--- src/rtl/wave_burst_monitor.sv ---
// -----------------------------------------------------------------------------
// wave_burst_monitor
//
// Watches a DDS output stream and measures each burst of valid samples.
// A burst is a run of consecutive cycles with wave_in_valid=1. For every
// burst the block reports:
//   - the number of valid samples,
//   - the number of upward midscale crossings (with arming hysteresis),
//   - the index distance between the first and the last crossing,
//   - the largest and smallest sample,
//   - a flag that is set if any counter saturated.
// The results are registered on the cycle valid falls. res_valid pulses for
// one cycle after that. The res_* ports then hold until the next pulse.
//
// Ports
//   clk            in   single clock, rising edge
//   rst            in   synchronous, active-high reset
//   wave_in_valid  in   sample strobe; high = sample belongs to the burst
//   wave_in        in   DATA_WIDTH offset-binary sample (midscale = 2^(W-1))
//   res_valid      out  one-cycle pulse; result ports just updated
//   res_len        out  valid samples in the last burst
//   res_xcnt       out  upward midscale crossings in the last burst
//   res_span       out  index of last crossing minus index of first (0 if <2)
//   res_max        out  largest sample of the last burst
//   res_min        out  smallest sample of the last burst
//   res_ovf        out  a counter saturated during the last burst
//   busy           out  high while a burst is being measured
// -----------------------------------------------------------------------------
module wave_burst_monitor #(
    parameter int DATA_WIDTH = 16,
    parameter int CNT_WIDTH  = 24,
    parameter int XCNT_WIDTH = 8,
    parameter int HYST       = 256
) (
    input  logic                  clk,
    input  logic                  rst,
    input  logic                  wave_in_valid,
    input  logic [DATA_WIDTH-1:0] wave_in,
    output logic                  res_valid,
    output logic [CNT_WIDTH-1:0]  res_len,
    output logic [XCNT_WIDTH-1:0] res_xcnt,
    output logic [CNT_WIDTH-1:0]  res_span,
    output logic [DATA_WIDTH-1:0] res_max,
    output logic [DATA_WIDTH-1:0] res_min,
    output logic                  res_ovf,
    output logic                  busy
);

    localparam logic [DATA_WIDTH-1:0] MID       = {1'b1, {(DATA_WIDTH-1){1'b0}}};
    localparam logic [DATA_WIDTH-1:0] ARM_LEVEL = MID - DATA_WIDTH'(HYST);
    localparam logic [CNT_WIDTH-1:0]  CNT_MAX   = '1;
    localparam logic [XCNT_WIDTH-1:0] XCNT_MAX  = '1;

    typedef enum logic {
        IDLE   = 1'b0,
        ACTIVE = 1'b1
    } state_t;

    state_t state_q, state_d;

    // Control strobes decoded from state and valid.
    logic start_burst;
    logic update_burst;
    logic end_burst;

    // Burst accumulators.
    logic [CNT_WIDTH-1:0]  idx_q;
    logic [CNT_WIDTH-1:0]  len_q;
    logic [XCNT_WIDTH-1:0] xcnt_q;
    logic [CNT_WIDTH-1:0]  first_idx_q;
    logic [CNT_WIDTH-1:0]  last_idx_q;
    logic                  have_first_q;
    logic                  have_second_q;
    logic                  armed_q;
    logic [DATA_WIDTH-1:0] max_q;
    logic [DATA_WIDTH-1:0] min_q;
    logic                  ovf_q;

    // Saturating next values and crossing detection.
    logic                  idx_sat;
    logic                  len_sat;
    logic                  xcnt_sat;
    logic [CNT_WIDTH-1:0]  idx_next;
    logic [CNT_WIDTH-1:0]  len_next;
    logic [XCNT_WIDTH-1:0] xcnt_next;
    logic                  crossing;
    logic                  below_arm;

    assign idx_sat   = (idx_q == CNT_MAX);
    assign len_sat   = (len_q == CNT_MAX);
    assign xcnt_sat  = (xcnt_q == XCNT_MAX);
    assign idx_next  = idx_sat  ? idx_q  : idx_q + 1'b1;
    assign len_next  = len_sat  ? len_q  : len_q + 1'b1;
    assign xcnt_next = xcnt_sat ? xcnt_q : xcnt_q + 1'b1;

    // A crossing needs a prior dip below MID-HYST. Small wiggles around
    // midscale therefore do not count.
    assign crossing  = armed_q && (wave_in >= MID);
    assign below_arm = (wave_in < ARM_LEVEL);

    assign busy = (state_q == ACTIVE);

    // Next-state and strobe decode.
    always_comb begin
        // NOTE: every output of this block gets a default first, so no path
        // leaves a signal unassigned and no latch is inferred.
        state_d      = state_q;
        start_burst  = 1'b0;
        update_burst = 1'b0;
        end_burst    = 1'b0;
        case (state_q)
            IDLE: begin
                if (wave_in_valid) begin
                    state_d     = ACTIVE;
                    start_burst = 1'b1;
                end
            end
            ACTIVE: begin
                if (wave_in_valid) begin
                    update_burst = 1'b1;
                end else begin
                    state_d   = IDLE;
                    end_burst = 1'b1;
                end
            end
            default: state_d = IDLE;
        endcase
    end

    // State register, accumulators and result registers.
    always_ff @(posedge clk) begin
        // NOTE: sequential state uses non-blocking assignments only. All
        // registers then sample the same pre-edge values.
        if (rst) begin
            state_q       <= IDLE;
            idx_q         <= '0;
            len_q         <= '0;
            xcnt_q        <= '0;
            first_idx_q   <= '0;
            last_idx_q    <= '0;
            have_first_q  <= 1'b0;
            have_second_q <= 1'b0;
            armed_q       <= 1'b0;
            max_q         <= '0;
            min_q         <= '1;
            ovf_q         <= 1'b0;
            res_valid     <= 1'b0;
            res_len       <= '0;
            res_xcnt      <= '0;
            res_span      <= '0;
            res_max       <= '0;
            res_min       <= '1;
            res_ovf       <= 1'b0;
        end else begin
            state_q   <= state_d;
            res_valid <= end_burst;

            if (start_burst) begin
                // The first sample is index 0. It is never a crossing and
                // does not arm the detector.
                idx_q         <= '0;
                len_q         <= CNT_WIDTH'(1);
                xcnt_q        <= '0;
                first_idx_q   <= '0;
                last_idx_q    <= '0;
                have_first_q  <= 1'b0;
                have_second_q <= 1'b0;
                armed_q       <= 1'b0;
                max_q         <= wave_in;
                min_q         <= wave_in;
                ovf_q         <= 1'b0;
            end

            if (update_burst) begin
                idx_q <= idx_next;
                len_q <= len_next;
                ovf_q <= ovf_q | idx_sat | len_sat | (crossing & xcnt_sat);
                if (wave_in > max_q) max_q <= wave_in;
                if (wave_in < min_q) min_q <= wave_in;

                if (crossing) begin
                    xcnt_q  <= xcnt_next;
                    armed_q <= 1'b0;
                    if (!have_first_q) begin
                        first_idx_q  <= idx_next;
                        have_first_q <= 1'b1;
                    end else begin
                        last_idx_q    <= idx_next;
                        have_second_q <= 1'b1;
                    end
                end else if (below_arm) begin
                    armed_q <= 1'b1;
                end
            end

            if (end_burst) begin
                res_len  <= len_q;
                res_xcnt <= xcnt_q;
                res_span <= have_second_q ? (last_idx_q - first_idx_q) : '0;
                res_max  <= max_q;
                res_min  <= min_q;
                res_ovf  <= ovf_q;
            end
        end
    end

endmodule

--- config.mk ---
export PLATFORM = ihp-sg13g2
export DESIGN_NAME = wave_burst_monitor
export DESIGN_NICKNAME = d
export VERILOG_FILES = /design/src/rtl/wave_burst_monitor.sv
export SDC_FILE = /design/constraint.sdc
export NUM_CORES = 1
export LEC_CHECK = 0
export BUFFER_PORTS_ARGS = -buffer_cell sg13g2_buf_2
export CAP_MARGIN = 20
export CORE_MARGIN = 22
export CORE_UTILIZATION = 24
export CTS_BUF_LIST = sg13g2_buf_2
export DETAILED_ROUTE_END_ITERATION = 10
export PLACE_DENSITY_LB_ADDON = 0.2
export SLEW_MARGIN = 30
export SYNTH_ARGS = -nofsm -noshare
export SYNTH_HDL_FRONTEND = slang
export SYNTH_SLANG_ARGS = --single-unit
--- constraint.sdc ---
create_clock -name clk -period 2.21 [get_ports clk]
set_input_delay 0.221 -clock clk [delete_from_list [all_inputs] [get_ports clk]]
set_output_delay 0.221 -clock clk [all_outputs]
set_load 0.01 [all_outputs]
--- ihp-sg13g2_excerpts/config.mk ---
# Some lines of ihp-sg13g2/config.mk
# The design's config.mk overrides what is set with ?=.
export DONT_USE_CELLS += \
sg13g2_lgcp_1 \
sg13g2_sighold \
sg13g2_slgcp_1 \
sg13g2_dfrbp_2
export IO_PLACER_V ?= Metal2
export IO_PLACER_H ?= Metal3
export MIN_ROUTING_LAYER    ?= Metal2
export MAX_ROUTING_LAYER    ?= Metal5
--- ihp-sg13g2_excerpts/tech.lef ---
# Some lines of ihp-sg13g2/lef/sg13g2_tech.lef
LAYER Metal2
  TYPE ROUTING ;
  DIRECTION VERTICAL ;
  PITCH 0.48 ;
  WIDTH 0.20 ;
END Metal2
LAYER Metal3
  TYPE ROUTING ;
  DIRECTION HORIZONTAL ;
  PITCH 0.42 ;
  WIDTH 0.20 ;
END Metal3
LAYER Metal4
  TYPE ROUTING ;
  DIRECTION VERTICAL ;
  PITCH 0.48 ;
  WIDTH 0.20 ;
END Metal4
LAYER Metal5
  TYPE ROUTING ;
  DIRECTION HORIZONTAL ;
  PITCH 0.42 ;
  WIDTH 0.20 ;
END Metal5
# Some lines of ihp-sg13g2/lef/sg13g2_stdcell.lef
SITE CoreSite
  CLASS CORE ;
  SIZE 0.48 BY 3.78 ;
END CoreSite
--- ihp-sg13g2_excerpts/setRC.tcl ---
# Some lines of ihp-sg13g2/setRC.tcl
# kohm/um and pF/um, for estimates until the routed wires are extracted.
set_layer_rc -layer Metal2 -resistance 2.53519E-03 -capacitance 1.69121E-04
set_layer_rc -layer Metal3 -resistance 1.54329E-03 -capacitance 1.82832E-04
set_layer_rc -layer Metal4 -resistance 6.31424E-04 -capacitance 1.66454E-04
set_layer_rc -layer Metal5 -resistance 6.84051E-04 -capacitance 8.57431E-05
set_wire_rc -signal -resistance 2.07259E-03 -capacitance 1.73072E-04
set_wire_rc -clock -resistance 2.48603E-03 -capacitance 1.44812E-04
--- ihp-sg13g2_excerpts/cells.lib ---
/* Excerpt of the cell library that the flow read, with its values unchanged. Cells: for some kinds
   of gate, the type with the most total area after synthesis (run 1). Some cells of the worst setup
   path after layout (run 1) are included. Delay tables are given for some arcs of that path, cut to
   the rows and columns near its slews and loads. Further tables are examples, with their first few
   index points only. Other cells, attributes and tables are omitted. */
/* ihp-sg13g2/lib/sg13g2_stdcell_typ_1p20V_25C.lib */
library (sg13g2_stdcell_typ_1p20V_25C) {
  delay_model : table_lookup;
  capacitive_load_unit (1,pf);
  leakage_power_unit : "1pW";
  time_unit : "1ns";
  voltage_unit : "1V";
  nom_temperature : 25;
  nom_voltage : 1.2;
  operating_conditions (sg13g2_stdcell_typ_1p20V_25C) {
    process : 1;
    temperature : 25;
    voltage : 1.2;
  }
  power_lut_template (POWER_7x7ds1) {
    variable_1 : input_transition_time;
    variable_2 : total_output_net_capacitance;
  }
  lu_table_template (TIMING_DELAY_7x7ds1) {
    variable_1 : input_net_transition;
    variable_2 : total_output_net_capacitance;
  }
  power_lut_template (passive_POWER_7x1ds1) {
    variable_1 : input_transition_time;
  }
  cell (sg13g2_a21oi_1) {
    area : 9.072;
    cell_leakage_power : 114.477;
    pin (Y) {
      direction : "output";
      function : "!((A1*A2)+B1)";
      max_capacitance : 0.3;
    }
    pin (A1) {
      direction : "input";
      capacitance : 0.00301392;
      rise_capacitance : 0.00298592;
      fall_capacitance : 0.00304192;
    }
    pin (A2) {
      direction : "input";
      capacitance : 0.00304949;
      rise_capacitance : 0.00309582;
      fall_capacitance : 0.00300316;
    }
    pin (B1) {
      direction : "input";
      capacitance : 0.00287829;
      rise_capacitance : 0.0029488;
      fall_capacitance : 0.00280779;
    }
  }
  cell (sg13g2_and3_1) {
    area : 12.7008;
    pin (X) {
      direction : "output";
      function : "(A*B*C)";
      max_capacitance : 0.3;
      timing () {
        related_pin : "A";
        timing_sense : positive_unate;
        timing_type : combinational;
        cell_rise (TIMING_DELAY_7x7ds1) {
          index_1 ("0.0186, 0.0966");
          index_2 ("0.001, 0.0234");
          values ( \
            "0.0899004, 0.165508", \
            "0.1217, 0.197818" \
          );
        }
      }
    }
    pin (A) {
      direction : "input";
      capacitance : 0.00253572;
      rise_capacitance : 0.0025286;
      fall_capacitance : 0.00254283;
    }
    pin (B) {
      direction : "input";
      capacitance : 0.00251441;
      rise_capacitance : 0.00255653;
      fall_capacitance : 0.00247229;
    }
    pin (C) {
      direction : "input";
      capacitance : 0.00252248;
      rise_capacitance : 0.00257661;
      fall_capacitance : 0.00246835;
    }
  }
  cell (sg13g2_buf_1) {
    area : 7.2576;
    pin (X) {
      direction : "output";
      function : "A";
      max_capacitance : 0.3;
      timing () {
        related_pin : "A";
        timing_sense : positive_unate;
        timing_type : combinational;
        cell_rise (TIMING_DELAY_7x7ds1) {
          index_1 ("0.0186, 0.0966");
          index_2 ("0.001, 0.0234, 0.039");
          values ( \
            "0.0497009, 0.115315, 0.158891", \
            "0.0829743, 0.149228, 0.192875" \
          );
        }
      }
    }
    pin (A) {
      direction : "input";
      capacitance : 0.00226339;
      rise_capacitance : 0.00229273;
      fall_capacitance : 0.00223405;
    }
  }
  cell (sg13g2_dfrbpq_1) {
    area : 48.9888;
    cell_leakage_power : 510.516;
    pin (Q) {
      direction : "output";
      function : "IQ";
      max_capacitance : 0.3;
      timing () {
        related_pin : "CLK";
        timing_sense : non_unate;
        timing_type : rising_edge;
        cell_rise (TIMING_DELAY_7x7ds1) {
          index_1 ("0.0186, 0.0966, 0.174");
          index_2 ("0.001, 0.0234, 0.039");
          values ( \
            "0.156312, 0.221556, 0.264872", \
            "0.193883, 0.259702, 0.303134", \
            "0.219552, 0.28525, 0.328671" \
          );
        }
      }
    }
    pin (CLK) {
      direction : "input";
      capacitance : 0.00276968;
      rise_capacitance : 0.00296935;
      fall_capacitance : 0.00253673;
      internal_power () {
        rise_power (passive_POWER_7x1ds1) {
          index_1 ("0.0186, 0.0966");
          values ( \
            "0.0110468, 0.0106605" \
          );
        }
      }
    }
    pin (D) {
      direction : "input";
      capacitance : 0.00141962;
      rise_capacitance : 0.00140953;
      fall_capacitance : 0.00142972;
    }
    pin (RESET_B) {
      direction : "input";
      capacitance : 0.00508666;
      rise_capacitance : 0.00509659;
      fall_capacitance : 0.00507838;
    }
    ff (IQ,IQN) {
      clear : "RESET_B'";
      clocked_on : "CLK";
      next_state : "D";
    }
  }
  cell (sg13g2_nand2_1) {
    area : 7.2576;
    cell_leakage_power : 81.2456;
    pin (Y) {
      direction : "output";
      function : "!(A*B)";
      max_capacitance : 0.3;
      internal_power () {
        related_pin : "B";
        rise_power (POWER_7x7ds1) {
          index_1 ("0.0186, 0.0966");
          index_2 ("0.001, 0.0234, 0.039");
          values ( \
            "0.00191815, 0.00206323, 0.00203896", \
            "0.00176814, 0.00192937, 0.00193448" \
          );
        }
      }
    }
    pin (A) {
      direction : "input";
      capacitance : 0.00288593;
      rise_capacitance : 0.00292764;
      fall_capacitance : 0.00284422;
    }
    pin (B) {
      direction : "input";
      capacitance : 0.00297812;
      rise_capacitance : 0.00309603;
      fall_capacitance : 0.0028602;
    }
  }
  cell (sg13g2_nand4_1) {
    area : 10.8864;
    pin (Y) {
      direction : "output";
      function : "!(A*B*C*D)";
      max_capacitance : 0.3;
      timing () {
        related_pin : "D";
        timing_sense : negative_unate;
        timing_type : combinational;
        cell_fall (TIMING_DELAY_7x7ds1) {
          index_1 ("0.0186, 0.0966");
          index_2 ("0.001, 0.0234");
          values ( \
            "0.0829563, 0.26089", \
            "0.108794, 0.289985" \
          );
        }
      }
    }
    pin (A) {
      direction : "input";
      capacitance : 0.00287103;
      rise_capacitance : 0.00290247;
      fall_capacitance : 0.00283958;
    }
    pin (B) {
      direction : "input";
      capacitance : 0.00301034;
      rise_capacitance : 0.00310698;
      fall_capacitance : 0.00291369;
    }
    pin (C) {
      direction : "input";
      capacitance : 0.00302907;
      rise_capacitance : 0.00313842;
      fall_capacitance : 0.00291972;
    }
    pin (D) {
      direction : "input";
      capacitance : 0.00299934;
      rise_capacitance : 0.00312127;
      fall_capacitance : 0.00287742;
    }
  }
  cell (sg13g2_nor2_1) {
    area : 7.2576;
    pin (Y) {
      direction : "output";
      function : "!(A+B)";
      max_capacitance : 0.3;
      timing () {
        related_pin : "A";
        timing_sense : negative_unate;
        timing_type : combinational;
        cell_fall (TIMING_DELAY_7x7ds1) {
          index_1 ("0.0186, 0.0966, 0.174, 0.3294");
          index_2 ("0.001, 0.0234");
          values ( \
            "0.025147, 0.0766595", \
            "0.0514367, 0.123247", \
            "0.0665129, 0.158645", \
            "0.0866908, 0.21205" \
          );
        }
      }
    }
    pin (A) {
      direction : "input";
      capacitance : 0.00304068;
      rise_capacitance : 0.00301218;
      fall_capacitance : 0.00306918;
    }
    pin (B) {
      direction : "input";
      capacitance : 0.00291906;
      rise_capacitance : 0.00299277;
      fall_capacitance : 0.00284534;
    }
  }
  cell (sg13g2_o21ai_1) {
    area : 9.072;
    cell_leakage_power : 126.64;
    pin (Y) {
      direction : "output";
      function : "!((A1+A2)*B1)";
      max_capacitance : 0.3;
    }
    pin (A1) {
      direction : "input";
      capacitance : 0.00337155;
      rise_capacitance : 0.00346418;
      fall_capacitance : 0.00327892;
    }
    pin (A2) {
      direction : "input";
      capacitance : 0.0033406;
      rise_capacitance : 0.00352754;
      fall_capacitance : 0.00315366;
    }
    pin (B1) {
      direction : "input";
      capacitance : 0.00320963;
      rise_capacitance : 0.00329962;
      fall_capacitance : 0.00311964;
    }
  }
}
# The excerpt's cells in the synthesized netlist (run 1)
# synth_cells_by_type
cell	n	total_area_um2
dfrbpq_1	231	11316.4
nand2_1	209	1516.8
a21oi_1	155	1406.2
o21ai_1	106	961.6
nor2_1	103	747.5
buf_1	97	704.0
nand4_1	14	152.4
and3_1	5	63.5
other types (31)	586	6211.5
all cells	1506	23080.0

# Slew, load and delay along the final worst setup path (run 1)
# Loads are pin plus wire capacitance. Wire resistance can move a delay away from a plain table lookup.
# layout_path_start
path_kind	register -> register
launch_clock_arrival_ns	0.5524
# layout_path_arcs
cell	arc	edge_in_out	wire_delay_in_ns	input_transition_ns	output_load_pF	cell_delay_ns	out_arrival_ns
dfrbpq_1	CLK->Q	rise->rise	0.0000	0.0618	0.0184	0.2280	0.7804
and3_1	A->X	rise->rise	0.0001	0.0824	0.0156	0.1653	0.9457
nand4_1	D->Y	rise->fall	0.0001	0.0792	0.0118	0.1896	1.1354
nor4_2	B->Y	fall->rise	0.0001	0.1621	0.0078	0.1872	1.3227
and2_1	B->X	rise->rise	0.0001	0.1390	0.0114	0.1460	1.4687
and2_1	B->X	rise->rise	0.0001	0.0592	0.0119	0.1207	1.5896
and2_1	B->X	rise->rise	0.0001	0.0600	0.0270	0.1662	1.7559
nor2b_2	B_N->Y	rise->rise	0.0004	0.1172	0.0212	0.1830	1.9393
buf_8	A->X	rise->rise	0.0002	0.1106	0.0416	0.1140	2.0535
buf_1	A->X	rise->rise	0.0007	0.0366	0.0242	0.1252	2.1794
nor2_1	A->Y	rise->fall	0.0002	0.1046	0.0038	0.0621	2.2418
o21ai_1	A2->Y	fall->rise	0.0000	0.0425	0.0040	0.0888	2.3306
and2_1	B->X	rise->rise	0.0000	0.0912	0.0018	0.1022	2.4328
# layout_capture
arrival_ns	2.4328
t_required_ns	2.6080
slack_ns	0.1752

==> reports/qor.yml, run 1 <==
route:
  vias: 10812
  drcViolationCount: 0
  drt_pass1_iterations: 4
  viasPerCell: 5.47
  drt_wl_total_um: 51100
  ant_nets: 0
  drtIter0Drc: 424
  routed_wire_length_per_instance_um: 25.9
clocking:
  cts_sinks: 231
  cts_buffers: 79
  clockBufferDepth: 3
  clk_latency_ns: 0.55
  root_buffer: "buf_2"
  cts_tree: "done"
  path_clk_slew_ns: 0.06
  htree_levels: 4
grt:
  grt_pass1_vias: 11566
  grt_usage_pct: 5.32
  grt_max_degree: 17
  antenna_found_initial: 1
  gr-total-overflow: 0
  grt_pass1_wl_um: 78300
synthesis:
  synth-main-ff-cell: "dfrbpq_1"
  syn_area_per_cell_um2: 15.3
  syn_area_um2: 23100
  yosys_warnings: 1
  yosysSeqAreaShare_pct: 49.0
  synth_cell_types: 39
  ys_seq_elements: 231
  syn_inst: 1506
final_layout:
  stdcell_count: 1975
  diodes: 0
  drive_gt1_share_pct: 11.2
  finalNetCount: 1964
  layout_common_cells: "231 x dfrbpq_1, 231 x tiehi, 209 x nand2_1, 201 x buf_2, 155 x a21oi_1"
  final_area_um2: 26800
  syn2layout_area_growth_pct: 16.0
run_status:
  violations: "max-fanout violations"
  status: "finished, violations left"
sta:
  worstMarginPinSlew_ns: 0.389
  slew_headroom_pct: 84.5
  min_period_ns: 2.03
  tns_ns: 0
  skew_ns: 0.0563
  drv_fanout: 1
  grt_setup_unrepaired: "no"
  period_share_pct: 92.1
  fmax_mhz: 491
  setup_violations: 0
  finalHoldViolCount: 0
  slew_violations: 0
setup_path:
  crit_top_cell: "and2_1"
  r2r-start: "idx_q[3]"
  critPathCaptureType: "flip-flop"
  cp_data_arrival_time_ns: 2.43
  crit_type: "flip-flop to flip-flop"
  path_cells: "and3_1, nand4_1, nor4_2, and2_1, and2_1, and2_1, nor2b_2, buf_8, buf_1, nor2_1, o21ai_1, and2_1"
  path_max_fanout: 8
  cpMaxStageDelayCell: "dfrbpq_1"
  cpPeakStageDelay_ns: 0.23
  critPathLaunchType: "flip-flop"
  cp.required_ns: 2.61
  crit_start: "idx_q[3]"
job:
  maxCapViolCount: 0
power_and_ir_drop:
  power_mw: 8.05
  p_leak_nw: 4300
  powerDensity_nw_per_um2: 301
  vdd_drop_max_v: 0.00430
placed_design:
  dp_hpwl_um: 39900
  dp_cells: 1846
  post_dp_cell_area_um2: 25600
  gp_congestion: 0.505
  portBuffers: 109
worst_hold_path:
  hold_path_class: "primary input to flip-flop"
  hold_start: "wave_in[2]"
floorplanning:
  die-area_um2: 125000
  core_um2: 94800
  row_count: 81
  io-pin-count: 110
  start_util_pct: 24.3
  die_h_um: 354
  tap_cells: 0
  die_w_um: 354
timing repair:
item | 4_1_cts | 5_1_grt
gates resized for setup | 0 | 2
setup buffers | 0 | 1
hold buffers | 12 | 5
endpoints found under the hold margin | 18 | 5
endpoints found under the setup margin | 0 | 8
report_power, final:
group	internal (mW)	switching [mW]
logic	0.146	0.273
clock network	0.764	1.18
registers	5.64	0.0349
total	6.55	1.49
per-stage QoR:
step | hold WS (ns) | util [%] | worst slack, ns
global route | 0.00353 | 28.2 | 0.0149
floorplan | 0.262 | - | 0.323
detailed placement | 0.276 | 27.0 | 0.148
global placement | 0.274 | 27.0 | 0.170
finish | 0.0995 | 28.2 | 0.175
CTS | 0.00129 | 28.1 | 0.120
metal layers:
metal / wire [um] / share of wire (%) / track usage, %
Metal5: 14 / 0.027 / 0
Metal3: 26300 / 51 / 10.2
Metal4: 564 / 1.1 / 0
Metal2: 24200 / 47 / 11.1
state kept, by name, indices dropped and copies added (netlist names), 8 cells and up:
register     flops
last_idx_q      24
res_span        24
res_max         16
res_xcnt         8
idx_q           24
xcnt_q           8
res_min         16
len_q           24
first_idx_q     24
min_q           16
max_q           16
res_len         24
synth_stat cells, types with 15 or more instances:
cell type,number,area share [%]
a21oi_1,155,6.1
nor2_1,103,3.2
buf_1,97,3.1
buf_2,15,0.59
or2_1,22,0.86
xor2_1,33,2.1
o21ai_1,106,4.2
nand3_1,103,4.0
a221oi_1,21,1.3
xnor2_1,48,3.0
nand2b_1,53,2.1
and2_1,78,3.1
nor3_1,22,0.86
a22oi_1,27,1.3
inv_1,55,1.3
dfrbpq_1,231,49
nand2_1,209,6.6
nor2b_1,32,1.3
worst paths after layout:
path | end | slack, ns | cells past startpoint
max | last_idx_q[8] | 0.18 | 12
min | max_q[2] | 0.1 | 4
max reg2reg | last_idx_q[8] | 0.18 | 12
min reg2reg | res_span[11] | 0.28 | 2
cell type report:
cell class,count,area [um^2]
fill,6620,68000
tie,231,1680
inverter,57,314
clock buffer,81,735
multi-input combinational,1092,10300
clock inverter,30,176
sequential,231,11300
timing repair buffer,253,2230
cells by family (layout without fill, tap and decap cells):
family | after synthesis | count (layout) | synth area share [%]
and+or+nand+nor | 676 | 676 | 25.1
DFF | 231 | 231 | 49.0
other | 1 | 231 | 0.0314
muxes | 11 | 11 | 0.865
buffers and inverters | 182 | 421 | 6.21
xor gates and xnor gates | 81 | 81 | 5.09
AOI/OAI and AO/OA | 324 | 324 | 13.7
worst max-delay path: cells and delay by family (launching register included):
kind	cells	cell delay, ns
AND/OR/NAND/NOR	9	1.33
flip-flops	1	0.23
buffers and inverters	2	0.24
AO/OA/AOI/OAI	1	0.09
(Power assumes the default switching activity.)
==> run 2: changes to the inputs <==
--- a/config.mk
+++ b/config.mk
@@ -5,6 +5,7 @@
 export SDC_FILE = /design/constraint.sdc
 export NUM_CORES = 1
 export LEC_CHECK = 0
+export ABC_AREA = 1
 export BUFFER_PORTS_ARGS = -buffer_cell sg13g2_buf_2
 export CAP_MARGIN = 20
 export CORE_MARGIN = 22
==> run 2 against run 1 <==
  * Largest cell class unchanged
  * Routed wire length fell by 2.2%
  * First-iteration DRC count up 1.9%
  * The flow finishes with violations (max-fanout violations, negative setup slack)
  * Sequential power grew 1%
==> reports/qor.yml, run 2 <==
run_status:
  status: "finished, violations left"
  violations: "max-fanout violations, negative setup slack"
synthesis:
  synth_area_leader_cell: "dfrbpq_1"
  yosys-top-cells-count: "231 x dfrbpq_1, 172 x inv_1, 167 x a21oi_1, 167 x nand2_1, 139 x o21ai_1"
  yosysSeqAreaShare_pct: 53.4
  ys_seq_elements: 231
  synth_most_common_cell: "dfrbpq_1"
  synth_cell_types: 33
  syn_area_per_cell_um2: 15.3
  syn_inst: 1387
  syn_area_um2: 21200
  yosys_warnings: 1
  synth_top_cell_area_share_pct: 53.4
  synthTopCellsByArea: "dfrbpq_1 53%, a21oi_1 7.1%, o21ai_1 5.9%"
  synth-main-ff-cell: "dfrbpq_1"
sta:
  setup_violations: 93
  drv_fanout: 1
  whs_ns: 0.285
  worstMarginPinSlew_ns: 0.371
  period_share_pct: 109
  min_period_ns: 2.42
  slew_headroom_pct: 85.2
  fmax_mhz: 414
  grt_setup_unrepaired: "yes"
  fin_ws_ns: -0.207
  skew_ns: 0.0358
  finalHoldViolCount: 0
  slew_violations: 0
placed_design:
  dp_hpwl_um: 37400
  dp_cells: 1841
  gp_congestion: 0.535
  dp_worst_setup_slack_ns: -0.161
  portBuffers: 109
route:
  drtIter0Drc: 432
  ant_nets: 0
  wl_metal4_um: 757
  viasPerCell: 5.23
  metal3_wirelength_um: 22300
  drcViolationCount: 0
  wl_metal2_um: 26900
  drt_pass1_iterations: 5
  routed_wire_length_per_instance_um: 23.8
  drt_wl_total_um: 49900
  vias: 10968
worst_hold_path:
  hold_path_class: "flip-flop to flip-flop"
  min_path_cells: 1
job:
  maxCapViolCount: 0
grt:
  grt_pass1_vias: 11397
  grt_usage_pct: 5.59
  gr-total-overflow: 0
  grt_pass1_wl_um: 76100
  grt_max_degree: 17
  antenna_found_initial: 1
setup_path:
  critPathLaunchType: "flip-flop"
  path_max_fanout: 5
  reg2regPathDepth: 31
  cp.required_ns: 2.63
  critPathCaptureType: "flip-flop"
  cpPeakStageDelay_ns: 0.20
  cp_data_arrival_time_ns: 2.84
  cpMaxStageDelayCell: "dfrbpq_2"
  crit_top_cell: "nand2_2"
  crit_type: "flip-flop to flip-flop"
floorplanning:
  die_h_um: 341
  start_util_pct: 24.2
  row_count: 78
  io-pin-count: 110
  core_um2: 87600
  tap_cells: 0
  die_w_um: 341
  die-area_um2: 116000
clocking:
  root_buffer: "buf_2"
  cts_tree: "done"
  path_clk_slew_ns: 0.06
  cts_sinks: 231
  clockBufferDepth: 3
  cts_buffers: 76
  clk_latency_ns: 0.55
  htree_levels: 4
power_and_ir_drop:
  netSwitchingPower_mw: 1.53
  p_clk_share_pct: 23.1
  p_int_mw: 6.66
  power_mw: 8.20
  vdd_drop_max_v: 0.00937
  powerDensity_nw_per_um2: 299
  combPwrFrac_pct: 6.6
  p_seq_share_pct: 70.3
  p_leak_nw: 3840
  switching_share_pct: 18.7
final_layout:
  stdcell_count: 2098
  final_core_util_pct: 31.2
  drive_gt1_share_pct: 17.4
  nFillCells: 5994
  final_common_cell: "buf_1"
  diodes: 0
  multiInputGateArea_um2: 8460
  syn2layout_area_growth_pct: 29.1
  seq_area_um2: 11300
  layout_common_cells: "290 x buf_1, 231 x tiehi, 226 x dfrbpq_1, 200 x buf_2, 185 x inv_1"
  finalNetCount: 2088
-- run 2: critical path: cells and delay by family, from the launching register on --
family	cells	cell delay (ns)
buffers and inverters	2	0.20
DFF	1	0.20
and+or+nand+nor	29	1.92
-- run 2: area by class of cell --
cell class,count,share of cell area (%)
Sequential cell,231,41.4
Multi-Input combinational cell,894,30.9
Timing Repair Buffer,447,14.4
Tie cell,231,6.12
Inverter,188,3.96
Clock buffer,81,2.68
Clock inverter,26,0.537
-- run 2: power groups by stage --
stage / clock network, mW / registers, mW / logic (mW)
5_1_grt: 2.17 / 5.76 / 0.615
4_1_cts: 1.95 / 5.76 / 0.524
3_3_place_gp: 0 / 5.84 / 0.498
3_5_place_dp: 0 / 5.85 / 0.498
2_1_floorplan: 0 / 5.84 / 0.293
6_report: 1.90 / 5.76 / 0.541
-- run 2: worst paths after layout --
| kind | startpoint | endpoint | slack, ns |
|---|---|---|---|
| hold / removal | xcnt_q[4] | xcnt_q[4] | 0.28 |
| setup / recovery | len_q[1] | len_q[17] | -0.21 |
| setup reg to reg | len_q[1] | len_q[17] | -0.21 |
| hold reg to reg | xcnt_q[4] | xcnt_q[4] | 0.28 |
-- run 2: logic make-up after synthesis --
group                  synth area share, %
AO/OA/AOI/OAI                         18.4
XOR/XNOR                              2.46
flip-flops                            53.4
AND/OR/NAND/NOR                       17.9
buffers and inverters                 7.88
other                               0.0342
-- run 2: timing repair --
item                                    CTS  global route
pin swaps                                12            23
hold buffers                             17             1
hold endpoints to repair                 36             2
endpoints found under the setup margin   95           111
setup buffers                           132            24
gates resized for setup                  26            65
-- run 2: metal layers --
| metal | GRT usage [%] | part of all wire [%] | up-vias |
|---|---|---|---|
| Metal1 | - | - | 5914 |
| Metal2 | 13.4 | 54 | 4926 |
| Metal3 | 9.29 | 45 | 126 |
| Metal4 | 0.113 | 1.5 | 2 |
| Metal5 | 0 | 0.028 | - |
-- run 2: metrics by stage --
| stage | setup TNS [ns] | instance area (um^2) |
|---|---|---|
| 2_1_floorplan | 0 | 22900 |
| 3_3_place_gp | -6.74 | 24800 |
| 3_5_place_dp | -9.90 | 24800 |
| 4_1_cts | -9.66 | 27100 |
| 5_1_grt | -38.01 | 27400 |
| 6_report | -14.33 | 27400 |
==> run 3: changes to the inputs <==
--- a/config.mk
+++ b/config.mk
@@ -10,7 +10,7 @@
 export CAP_MARGIN = 20
 export CORE_MARGIN = 22
 export CORE_UTILIZATION = 24
-export CTS_BUF_LIST = sg13g2_buf_2
+export CTS_BUF_LIST = sg13g2_buf_16
 export DETAILED_ROUTE_END_ITERATION = 10
 export PLACE_DENSITY_LB_ADDON = 0.2
 export SLEW_MARGIN = 30
==> run 3 against run 2 <==
  * Utilization up 0.53 points
  * The run ends with negative setup slack unresolved
  * Hold slack worse by 0.085 ns
  * Register-to-register slack about the same
  * Clock skew down 0.029 ns
  * Clock power up 110%
  * Routed wire length down 2.1%
  * Sequential power up 0.7%
  * Flip-flop and latch count unchanged
  * Highest routed layer is now Metal4
  * Via count down 3.7%
  * Combinational power down 4.3%
  * Critical endpoint is now last_idx_q[7]
==> reports/qor.yml, run 3 (synthesis gave the netlist of run 2 again) <==
sta:
  slew_headroom_pct: 84.4
  min_period_ns: 2.42
  period_share_pct: 109
  finalHoldViolCount: 0
  skew_ns: 0.00699
  fmax_mhz: 414
  setup_violations: 91
  slew_violations: 0
  grt_setup_unrepaired: "yes"
  drv_fanout: 0
  fin_ws_ns: -0.207
  worstMarginPinSlew_ns: 0.390
placed_design:
  gp_congestion: 0.535
  dp_worst_setup_slack_ns: -0.161
  dp_hpwl_um: 37400
  portBuffers: 109
grt:
  metal3_usage_pct: 9.02
  use_metal4_pct: 0.0182
  antenna_found_initial: 0
  grt_pass1_wl_um: 74500
  grt_max_degree: 9
  grt_pass1_vias: 11013
  grt_usage_pct: 5.45
  top_usage_layer: "Metal2"
  gr-total-overflow: 0
  grtUsagemetal2_pct: 13.2
final_layout:
  layout_common_cells: "263 x buf_1, 231 x tiehi, 225 x dfrbpq_1, 164 x inv_1, 163 x a21oi_1"
  nFillCells: 5857
  final_core_util_pct: 31.8
  finalNetCount: 2004
  drive_gt1_share_pct: 16.0
  syn2layout_area_growth_pct: 31.3
  diodes: 0
  final_common_cell: "buf_1"
clocking:
  cts_tree: "done"
  cts_buffers: 38
  root_buffer: "buf_16"
  htree_levels: 3
  clockBufferDepth: 3
  path_clk_slew_ns: 0.02
  postCtsHoldBufs: 0
  clk_latency_ns: 0.26
  cts_sinks: 231
floorplanning:
  row_count: 78
  start_util_pct: 24.2
  die_h_um: 341
  tap_cells: 0
  die_w_um: 341
  core_um2: 87600
  die-area_um2: 116000
  io-pin-count: 110
route:
  viasPerCell: 5.32
  drcViolationCount: 0
  vias: 10564
  drtIter0Drc: 429
  routed_wire_length_per_instance_um: 24.6
  drt_pass1_iterations: 4
  drt_wl_total_um: 48900
  ant_nets: 0
setup_path:
  cpPeakStageDelay_ns: 0.19
  cp.required_ns: 2.33
  reg2reg_slack_ns: -0.21
  cp_data_arrival_time_ns: 2.54
  cpMaxStageDelayCell: "dfrbpq_2"
  path_max_fanout: 2
  critPathCaptureType: "flip-flop"
  critPathLaunchType: "flip-flop"
  crit_top_cell: "buf_1"
  crit_type: "flip-flop to flip-flop"
run_status:
  violations: "negative setup slack"
  status: "finished, violations left"
power_and_ir_drop:
  powerDensity_nw_per_um2: 372
  p_leak_nw: 3860
  vdd_drop_max_v: 0.00551
worst_hold_path:
  hold_path_class: "primary input to flip-flop"
job:
  maxCapViolCount: 0
[run 3: cell types whose count changed in the layout (fill, tap and decap cells not counted), moves of 4 or more]
| cell | before | now |
|---|---|---|
| buf_1 | 290 | 263 |
| buf_16 | 2 | 43 |
| buf_2 | 200 | 117 |
| dlygate4sd3_1 | 18 | 0 |
| inv_1 | 185 | 164 |
| inv_2 | 27 | 23 |
[run 3: path summary, 6_finish.rpt]
kind	to	cells after the start	start
worst max-delay path	last_idx_q[7]	30	idx_q[0]
worst min-delay path	res_valid	2	rst
worst max register to register	last_idx_q[7]	30	idx_q[0]
worst min register to register	xcnt_q[4]	1	xcnt_q[4]
[run 3: per-layer routing]
metal	vias to the layer above	wire length, um
Metal3	86	21800
Metal1	5745	-
Metal4	0	496
Metal5	-	0
Metal2	4733	26600
[run 3: cell type report]
type / count / area, um^2 / share of cell area (%)
Clock buffer: 41 / 1860 / 6.68
Multi-Input combinational cell: 894 / 8430 / 30.3
Clock inverter: 1 / 5.44 / 0.0196
Sequential cell: 231 / 11300 / 40.7
Tie cell: 231 / 1680 / 6.02
Timing Repair Buffer: 401 / 3450 / 12.4
Inverter: 188 / 1080 / 3.89
[run 3: stage by stage]
step	TNS (ns)	std cells	hold slack, ns	power, mW	area [um^2]
after floorplan	0	1617	0.260	6.13	22900
after global placement	-6.74	1841	0.274	6.34	24800
after detailed placement	-9.90	1841	0.274	6.34	24800
after CTS	-7.71	1990	0.165	10.4	27600
after global routing	-33.52	1987	0.188	10.7	27800
final	-10.12	1987	0.200	10.4	27800
[run 3: worst max-delay path: cells and delay by family, from the launching register on]
| family | cells | cell delay, ns |
|---|---|---|
| DFF | 1 | 0.19 |
| and+or+nand+nor | 6 | 0.46 |
| xor gates and xnor gates | 1 | 0.09 |
| AOI/OAI and AO/OA | 1 | 0.07 |
| buffers and inverters | 22 | 1.44 |
[run 3: what timing repair did]
item | 4_1_cts | 5_1_grt
setup buffers | 107 | 23
setup endpoints to repair | 92 | 106
gates resized for setup | 27 | 62
pin swaps | 9 | 32
[run 3: power breakdown]
part           switching, mW  internal, mW
clock                   1.34          2.70
sequential            0.0515          5.75
combinational          0.341         0.177
total                   1.73          8.63
